==> src/rtl/stdout_uart_tx.sv <==
// stdout_uart_tx: FIFO-buffered 8N1 UART transmitter for the core's stdout, with backpressure on cpu_en.
// Define STDOUT_TX_PARITY_EN to add an even-parity bit after D7 (8E1 framing).
module stdout_uart_tx #(
  parameter int CLKS_PER_BIT = 16,
  parameter int FIFO_DEPTH = 8
) (
  input  logic                        clk,
  input  logic                        reset,
  input  logic                        host_en,
  input  logic [7:0]                  stdout,
  input  logic                        stdout_en,
  output logic                        cpu_en,
  output logic                        tx,
  output logic                        busy,
  output logic [$clog2(FIFO_DEPTH):0] fifo_level
);
  localparam int AW = $clog2(FIFO_DEPTH);
  localparam int LW = AW + 1;
  localparam int CW = $clog2(CLKS_PER_BIT);
  localparam logic [2:0] S_IDLE = 3'd0;
  localparam logic [2:0] S_START = 3'd1;
  localparam logic [2:0] S_DATA = 3'd2;
  localparam logic [2:0] S_STOP = 3'd3;
`ifdef STDOUT_TX_PARITY_EN
  localparam logic [2:0] S_PARITY = 3'd4;
  localparam logic [2:0] S_AFTER_DATA = S_PARITY;
`else
  localparam logic [2:0] S_AFTER_DATA = S_STOP;
`endif
  logic [7:0]    r_mem [FIFO_DEPTH];
  logic [AW-1:0] r_wp, r_rp;
  logic [LW-1:0] r_level, w_level_n;
  logic [2:0]    r_state, w_state_n;
  logic [CW-1:0] r_cnt;
  logic [2:0]    r_idx;
  logic [7:0]    r_shift, w_shift_n;
  logic          r_tx, w_tx_n, r_busy;
  logic          w_full, w_push, w_pop, w_last;
  assign w_full = r_level == LW'(FIFO_DEPTH);
  assign cpu_en = host_en && !w_full;
  assign w_push = stdout_en && cpu_en;
  assign w_last = r_cnt == CW'(CLKS_PER_BIT - 1);
  // The FSM pops from IDLE or at the final stop-bit cycle, which is what makes back-to-back frames gapless.
  assign w_pop = (r_state == S_IDLE || (r_state == S_STOP && w_last)) && r_level != '0;
  assign w_level_n = r_level + LW'(w_push) - LW'(w_pop);
  assign w_shift_n = w_pop ? r_mem[r_rp] : (r_state == S_DATA && w_last) ? r_shift >> 1 : r_shift;
  assign tx = r_tx;
  assign busy = r_busy;
  assign fifo_level = r_level;
  always_comb begin
    w_state_n = r_state;
    case (r_state)
      S_IDLE:   w_state_n = w_pop ? S_START : S_IDLE;
      S_START:  w_state_n = w_last ? S_DATA : S_START;
      S_DATA:   w_state_n = (w_last && r_idx == 3'd7) ? S_AFTER_DATA : S_DATA;
`ifdef STDOUT_TX_PARITY_EN
      S_PARITY: w_state_n = w_last ? S_STOP : S_PARITY;
`endif
      S_STOP:   w_state_n = w_last ? (w_pop ? S_START : S_IDLE) : S_STOP;
      default:  w_state_n = S_IDLE;
    endcase
  end
`ifdef STDOUT_TX_PARITY_EN
  logic r_par;
  always_ff @(posedge clk or posedge reset)
    if (reset) r_par <= 1'b0;
    else if (w_pop) r_par <= ^r_mem[r_rp];
  assign w_tx_n = w_state_n == S_START ? 1'b0 : w_state_n == S_DATA ? w_shift_n[0] :
                  w_state_n == S_PARITY ? r_par : 1'b1;
`else
  assign w_tx_n = w_state_n == S_START ? 1'b0 : w_state_n == S_DATA ? w_shift_n[0] : 1'b1;
`endif
  always_ff @(posedge clk)
    if (w_push) r_mem[r_wp] <= stdout;
  always_ff @(posedge clk or posedge reset) begin
    if (reset) begin
      r_wp <= '0;
      r_rp <= '0;
      r_level <= '0;
      r_state <= S_IDLE;
      r_cnt <= '0;
      r_idx <= '0;
      r_shift <= '0;
      r_tx <= 1'b1;
      r_busy <= 1'b0;
    end else begin
      r_wp <= r_wp + AW'(w_push);
      r_rp <= r_rp + AW'(w_pop);
      r_level <= w_level_n;
      r_state <= w_state_n;
      r_cnt <= (w_state_n != r_state || w_last || r_state == S_IDLE) ? '0 : r_cnt + 1'b1;
      r_idx <= (w_state_n != r_state) ? '0 : r_idx + 3'(r_state == S_DATA && w_last);
      r_shift <= w_shift_n;
      r_tx <= w_tx_n;
      r_busy <= w_state_n != S_IDLE || w_level_n != '0;
    end
  end
endmodule

==> config.mk <==
export PLATFORM = ihp-sg13g2
export DESIGN_NAME = stdout_uart_tx
export DESIGN_NICKNAME = d
export VERILOG_FILES = /design/src/rtl/stdout_uart_tx.sv
export SDC_FILE = /design/constraint.sdc
export NUM_CORES = 1
export LEC_CHECK = 0
export BUFFER_PORTS_ARGS = -buffer_cell sg13g2_buf_1
export CAP_MARGIN = 20
export CORE_ASPECT_RATIO = 0.8
export CORE_UTILIZATION = 55
export DETAILED_ROUTE_END_ITERATION = 6
export HOLD_SLACK_MARGIN = 0.03
export MAX_ROUTING_LAYER = Metal4
export PLACE_DENSITY = 0.78
export SLEW_MARGIN = 20
export SYNTH_ARGS = -nofsm -noshare
export SYNTH_HDL_FRONTEND = slang
export SYNTH_SLANG_ARGS = --single-unit
export TNS_END_PERCENT = 10
==> constraint.sdc <==
create_clock -name clk -period 1.1 [get_ports clk]
set_input_delay 0.11 -clock clk [delete_from_list [all_inputs] [get_ports clk]]
set_output_delay 0.11 -clock clk [all_outputs]
set_load 0.01 [all_outputs]
==> impl_summary.log, run 1 <==
[metrics] run status: finished with violations
[metrics] violations in the final reports: fanout limit, setup timing
[metrics] clock tree from TritonCTS: built
[metrics] pin count of the biggest net entering global routing: 17
[metrics] sequential share of power: 55.2%
[metrics] CTS Buffer Depth: 2
[metrics] GR Overflow Total: 0
[metrics] number of max-capacitance violations reported: 0
[metrics] NetSw: 3.08 mW
[metrics] Final Net Count: 497
[metrics] vias in the first global route: 3217
[metrics] Port Buffers: 18
[metrics] total cell area at the placement stage: 9030 sq um
[metrics] wirelength, routed: 13400 um
[metrics] final clock skew: 0.0108 ns
[metrics] die height: 145 um
[metrics] unrepaired setup endpoints after global routing: true
[metrics] final estimated routing congestion in global placement: 0.558
[metrics] Area growth, synth to finish: 15.0%
[metrics] critical path class: flop to flop
[metrics] Leak: 378 nW
[metrics] Die ar.: 25200 sq um
[metrics] clk sinks: 93
[metrics] detailed-route DRC error count: 0
[metrics] Core Rows: 28
[metrics] share of the synthesized area in the top cell type: 54.3%
[metrics] Core Box Area: 14600 sq um
[metrics] Post-Layout Inst Area: 9650 sq um
[metrics] shortest clock period the worst path allows after layout: 1.14 ns
[metrics] number of hold violations in the final report: 0
[metrics] worst endpoint required time: 1.32 ns
[metrics] Yosys top cell by area: sg13g2_dfrbpq_1
[metrics] Finish-stage setup viols: 8
[metrics] detailed-routing iteration count for the pre-antenna-repair pass: 4
[metrics] pin slew with the least headroom to its limit: 0.228 ns
[metrics] count of state elements after synthesis: 93
[metrics] maximum fanout encountered on the critical timing path: 5
[metrics] Sw Share: 23.3%
[metrics] setup_tns: -0.142 ns
[metrics] synthesis warning total: 1
[metrics] diodes inserted: 0
[metrics] die boundary width: 173 um
[metrics] Max Clock Freq: 877 MHz
[metrics] Initial Utilization: 57.5%
[metrics] post-route worst setup slack: -0.0399 ns
[metrics] post-CTS clock slew at the launch and capture registers of the worst setup and hold paths: 0.04 ns
[metrics] unique cell type count in the Yosys netlist: 34
[metrics] number of buffers created by CTS: 17
[metrics] number of antenna violations at the first check in global routing: 0
[metrics] type of the worst min-delay path: input pin to flop
[metrics] global-route wire length before repair: 21600 um
[metrics] number of max-fanout violations in the final report: 1
[metrics] cell area after synthesis: 8390 sq um
[metrics] Worst IR Drop VDD: 0.0151 V
[metrics] Max H-tree Level: 4
[metrics] main area contributors after synthesis: sg13g2_dfrbpq_1, sg13g2_mux2_1, sg13g2_mux4_1, sg13g2_buf_4, sg13g2_nand2_1
[metrics] final max-slew violation count: 0
[metrics] total global routing track utilization: 10.5%
[metrics] post-synthesis average cell area: 23.1 sq um
[metrics] wire length per cell after detailed routing: 26.8 um
[metrics] part of the total power dissipated in the clock network: 15.9%
[metrics] startpoint class of the critical path: flop
[metrics] detailed-route vias per instance: 6.11
[metrics] root buffer cell: sg13g2_buf_4
[metrics] total design power: 13.3 mW
[metrics] primary flip-flop cell chosen by synthesis mapping: sg13g2_dfrbpq_1
[metrics] CP endpoint kind: flop
[metrics] headroom to the max-slew limit: 90.9%
[metrics] power density relative to cell area: 1370 nW/um^2
[metrics] sequential-to-total area share from yosys stat: 54.3%
[metrics] half-perimeter wire length of the detailed placement result: 9400 um
[metrics] Crit path arrival time: 1.36 ns
[metrics] fraction of layout instances using a drive strength above 1: 12.4%
[metrics] well tap count: 0
[metrics] portion of the clock cycle consumed by the worst path in the final layout: 104%
[metrics] clock latency on the worst-skew pair: 0.34 ns
[metrics] ports placed on the boundary: 19
[metrics] P_int: 10.2 mW
[metrics] Iteration-0 DRC Markers: 193
[metrics] antenna violation net count after detailed routing: 0
[metrics] Vias: 3043
[metrics] Comb pwr share: 28.9%
[metrics] number of standard cells after synthesis: 363
## Yosys cell counts (all sizes together) (6+ instances only)
| cell | number |
|---|---|
| nor4 | 6 |
| nand3 | 16 |
| xnor2 | 10 |
| dfrbpq | 93 |
| inv | 13 |
| mux4 | 16 |
| nor2 | 14 |
| nor3 | 6 |
| mux2 | 75 |
| o21ai | 14 |
| a21oi | 9 |
| nand2 | 24 |
| buf | 38 |
## metal layers
layer	global-route usage [%]	vias up	routed length, um
Metal1	-	1575	-
Metal3	11.2	81	5670
Metal5	-	-	0
Metal4	0	0	424
Metal2	20.0	1387	7260
## logic make-up (layout without fill, tap and decap cells)
group                     after synthesis  in the layout  share of synthesized area, %
DFF                                    93             93                          54.3
xor gates and xnor gates               15             15                          2.60
buffers and inverters                  51            123                          6.79
other                                   1             64                        0.0865
and+or+nand+nor                        81             81                          8.81
muxes                                  91             91                          23.5
AOI/OAI and AO/OA                      31             31                          3.85
## final cells by class
type                            instances  area, sq um
Multi-Input combinational cell        218         3270
Tie cell                               64          464
Fill cell                             642         4930
Timing Repair Buffer                   78          784
Clock inverter                          3         16.3
Inverter                               13         74.4
Clock buffer                           29          479
Sequential cell                        93         4560
## through the flow
stage	setup WS (ns)	cells	hold WS (ns)	utilization, %
after detailed placement	-0.271	460	0.290	61.9
after global routing	-0.0931	498	0.0487	66.2
after floorplan	-0.0132	426	0.266	-
final	-0.0399	498	0.0551	66.2
after CTS	-0.0266	492	0.0412	65.5
after global placement	-0.0109	459	0.278	61.9
## path summary, 6_finish.rpt
path	from	end	slack, ns	cells after the start
min	stdout[5]	r_mem[1][5]$_DFFE_PP_	0.06	2
min reg2reg	r_idx[2]$_DFF_PP0_	r_idx[2]$_DFF_PP0_	0.30	2
max reg2reg	fifo_level[2]$_DFF_PP0_	r_mem[1][2]$_DFFE_PP_	-0.04	5
max in group asynchronous	reset	r_idx[2]$_DFF_PP0_	0.68	3
max	fifo_level[2]$_DFF_PP0_	r_mem[1][2]$_DFFE_PP_	-0.04	5
min in group asynchronous	reset	r_cnt[1]$_DFF_PP0_	0.12	2
## registers in the layout (all words and copies together), names as in the netlist
register    cells
r_rp            3
r_cnt           4
r_mem          64
fifo_level      4
r_idx           3
r_shift         8
r_state         2
busy            1
r_wp            3
tx              1
## what timing repair did
action | CTS | global route
setup endpoints to repair | 22 | 62
pin swaps | 0 | 12
hold buffers | 0 | 0
gates resized for setup | 5 | 18
setup buffers | 0 | 6
## cells in the final DEF (no fill, tap or decap), types with 2 or more instances in the layout
cell type         n
sg13g2_nor4_1     6
sg13g2_nor2_2     2
sg13g2_or4_1      3
sg13g2_mux2_1    73
sg13g2_buf_1     62
sg13g2_dfrbpq_1  89
sg13g2_tiehi     64
sg13g2_nor3_1     5
sg13g2_mux2_2     2
sg13g2_and2_1     3
sg13g2_inv_1     14
sg13g2_buf_4      5
sg13g2_nand3_1   16
sg13g2_nand2_2    2
sg13g2_buf_2     14
sg13g2_a221oi_1   5
sg13g2_xnor2_1   10
sg13g2_dfrbpq_2   4
sg13g2_o21ai_1   14
sg13g2_nor2_1    12
sg13g2_inv_2      2
sg13g2_xor2_1     5
sg13g2_and4_1     2
sg13g2_nand2_1   22
sg13g2_mux4_1    16
sg13g2_buf_8     26
sg13g2_a21oi_2    2
sg13g2_a21oi_1    7
sg13g2_nand4_1    4
## power groups by stage
| stage | clock network, mW | registers (mW) | logic [mW] |
|---|---|---|---|
| 6_report | 2.11 | 7.32 | 3.83 |
| 5_1_grt | 2.30 | 7.46 | 4.16 |
| 4_1_cts | 2.14 | 7.32 | 3.71 |
| 3_5_place_dp | 0 | 7.36 | 3.65 |
| 3_3_place_gp | 0 | 7.31 | 3.52 |
| 2_1_floorplan | 0 | 7.11 | 3.07 |
## worst max-delay path, cell delays in order, from the launching register on
cell	delay [ns]
sg13g2_dfrbpq_2	0.19
sg13g2_nor3_2	0.18
sg13g2_a21o_1	0.21
sg13g2_or4_1	0.16
sg13g2_buf_8	0.10
sg13g2_mux2_1	0.17
Power figures use the tool's default switching activity.
==> run 2, diff against run 1 <==
CELL_PAD_IN_SITES_DETAIL_PLACEMENT = 1   (was not set)
CELL_PAD_IN_SITES_GLOBAL_PLACEMENT = 1   (was not set)
CORE_UTILIZATION = 47   (was 55)
PLACE_DENSITY = not set   (was 0.78)
PLACE_DENSITY_LB_ADDON = 0.1   (was not set)
SLEW_MARGIN = 10   (was 20)
==> run 2 against run 1 <==
The run still ends with fanout limit, setup timing unresolved; sequential power rose by 0.5%; sequential share of layout area fell by 2.4 points; critical path depth did not move; die area rose by 13%; largest cell class unchanged; cell area rose by 5.2%; first-iteration DRC count fell by 27%; routed wire length rose by 9.1%; register-to-register slack improved by 0.02 ns; core utilization fell by 8.0 points; flip-flop and latch count did not move; global-route usage fell by 0.29 points; clock power rose by 51%.
==> impl_summary.log, run 2 (synthesized netlist as in run 1, its figures left out) <==
[metrics] routed length on Metal4: 131 um
[metrics] Worst IR Drop VDD: 0.0172 V
[metrics] number of buffers created by CTS: 17
[metrics] CP endpoint kind: flop
[metrics] number of max-fanout violations in the final report: 1
[metrics] maximum fanout encountered on the critical timing path: 7
[metrics] violations in the final reports: fanout limit, setup timing
[metrics] well tap count: 0
[metrics] Largest stage delay, worst path: 0.21 ns
[metrics] clock latency on the worst-skew pair: 0.30 ns
[metrics] critical path class: flop to flop
[metrics] Post-Layout Inst Area: 10100 sq um
[metrics] Vias: 3003
[metrics] pin slew with the least headroom to its limit: 0.258 ns
[metrics] power density relative to cell area: 1420 nW/um^2
[metrics] Die ar.: 28500 sq um
[metrics] Largest Register: r_mem
[metrics] global-route wire length before repair: 23000 um
[metrics] die height: 154 um
[metrics] portion of the clock cycle consumed by the worst path in the final layout: 102%
[metrics] antenna violation net count after detailed routing: 0
[metrics] number of hold violations in the final report: 0
[metrics] commonest non-fill, non-tap cell in the layout: sg13g2_dfrbpq_1
[metrics] shortest clock period the worst path allows after layout: 1.12 ns
[metrics] setup slack at placement: -0.0614 ns
[metrics] most used cells in the layout excluding fill and tap cells: sg13g2_dfrbpq_1, sg13g2_mux2_1, sg13g2_tiehi, sg13g2_buf_1, sg13g2_buf_2
[metrics] detailed-route DRC error count: 0
[metrics] Port Buffers: 18
[metrics] cell type of the slowest stage on the worst timing path: sg13g2_a21o_2
[metrics] flip-flop count of the largest register after layout: 64
[metrics] sum of buffers and inverters on the critical path: 1
[metrics] number of max-capacitance violations reported: 0
[metrics] Cell Chain, Critical Path: nor3_2, a21o_2, or4_1, buf_8, mux2_1
[metrics] root buffer cell: sg13g2_buf_8
[metrics] CTS Buffer Depth: 2
[metrics] detailed-routing iteration count for the pre-antenna-repair pass: 4
[metrics] count of hold buffers inserted by post-cts repair: 0
[metrics] Core Rows: 31
[metrics] Initial Utilization: 48.1%
[metrics] unrepaired setup endpoints after global routing: true
[metrics] number of antenna violations at the first check in global routing: 0
[metrics] Max Clock Freq: 893 MHz
[metrics] largest delay contributor family on the critical path: simple AND/OR/NAND/NOR gates
[metrics] Finish-stage setup viols: 15
[metrics] die boundary width: 184 um
[metrics] Leak: 486 nW
[metrics] Area growth, synth to finish: 21.0%
[metrics] GR Overflow Total: 0
[metrics] detailed-route vias per instance: 6.02
[metrics] headroom to the max-slew limit: 89.7%
[metrics] type of the worst min-delay path: input pin to flop
[metrics] Iteration-0 DRC Markers: 141
[metrics] Crit path arrival time: 1.30 ns
[metrics] Metal3 WL post-DR: 6470 um
[metrics] ports placed on the boundary: 19
[metrics] worst endpoint required time: 1.28 ns
[metrics] largest registers: r_mem x64, r_shift x8
[metrics] total cell area at the placement stage: 9190 sq um
[metrics] final max-slew violation count: 0
[metrics] diodes inserted: 0
[metrics] startpoint class of the critical path: flop
[metrics] clk sinks: 93
[metrics] wire length on Metal2: 7960 um
[metrics] post-route worst setup slack: -0.0195 ns
[metrics] number of inserted filler cells in the final layout: 1030
[metrics] final estimated routing congestion in global placement: 0.564
[metrics] vias in the first global route: 3386
[metrics] wirelength, routed: 14600 um
[metrics] half-perimeter wire length of the detailed placement result: 10600 um
[metrics] pin count of the biggest net entering global routing: 17
[metrics] final clock skew: 0.00449 ns
[metrics] post-CTS clock slew at the launch and capture registers of the worst setup and hold paths: 0.03 ns
[metrics] Core Box Area: 17400 sq um
[metrics] Final Net Count: 510
[metrics] clock tree from TritonCTS: built
[metrics] wire length per cell after detailed routing: 29.2 um
[metrics] total global routing track utilization: 10.2%
[metrics] fraction of layout instances using a drive strength above 1: 15.6%
[metrics] Max H-tree Level: 4
[metrics] run status: finished with violations
-- run 2: through the flow --
step | instances | setup TNS [ns] | hold WS (ns) | total power [mW] | utilization (%)
after detailed placement | 471 | -1.25 | 0.288 | 11.1 | 52.7
after CTS | 491 | -0.0171 | 0.0933 | 14.4 | 57.2
after floorplan | 426 | -0.106 | 0.266 | 10.2 | -
final | 499 | -0.154 | 0.106 | 14.4 | 58.2
after global routing | 499 | -3.14 | 0.0844 | 15.1 | 58.2
after global placement | 471 | -0.0880 | 0.280 | 11.0 | 52.7
-- run 2: worst register-to-register path: stages, from the launching register on --
cell and delay (ns):
sg13g2_dfrbpq_2 0.19, sg13g2_nor3_2 0.17, sg13g2_a21o_2 0.21, sg13g2_or4_1 0.16
sg13g2_buf_8 0.11, sg13g2_mux2_1 0.16
-- run 2: what timing repair did --
| item | CTS | global route |
|---|---|---|
| gates resized for setup | 5 | 26 |
| setup buffers | 0 | 8 |
| pin swaps | 1 | 18 |
| setup endpoints to repair | 39 | 83 |
-- run 2: routing by layer --
layer	track usage (%)	part of all wire (%)
Metal2	18.3	55
Metal5	-	0
Metal4	0.158	0.90
Metal3	11.6	44
-- run 2: area by class of cell --
type | instances | area [sq um] | share of cell area, %
inverter | 13 | 72.6 | 0.715
clock buffer | 17 | 749 | 7.38
multi-input combinational | 218 | 3320 | 32.7
sequential | 93 | 4560 | 44.9
tie | 64 | 464 | 4.58
clock inverter | 3 | 16.3 | 0.161
timing repair buffer | 91 | 965 | 9.51
-- run 2: final timing paths --
kind | startpoint | endpoint | slack (ns) | depth (start not counted)
worst min register to register | r_idx[2]$_DFF_PP0_ | r_idx[2]$_DFF_PP0_ | 0.31 | 2
min in group asynchronous | reset | busy$_DFF_PP0_ | 0.18 | 2
worst min-delay path | stdout[7] | r_mem[5][7]$_DFFE_PP_ | 0.11 | 2
worst max-delay path | fifo_level[0]$_DFF_PP0_ | r_mem[1][4]$_DFFE_PP_ | -0.02 | 5
max in group asynchronous | reset | r_rp[0]$_DFF_PP0_ | 0.67 | 3
worst max register to register | fifo_level[0]$_DFF_PP0_ | r_mem[1][4]$_DFFE_PP_ | -0.02 | 5
-- run 2: power breakdown --
group	internal (mW)	switching, mW
logic	2.28	1.59
clock network	2.18	1.00
registers	6.71	0.655
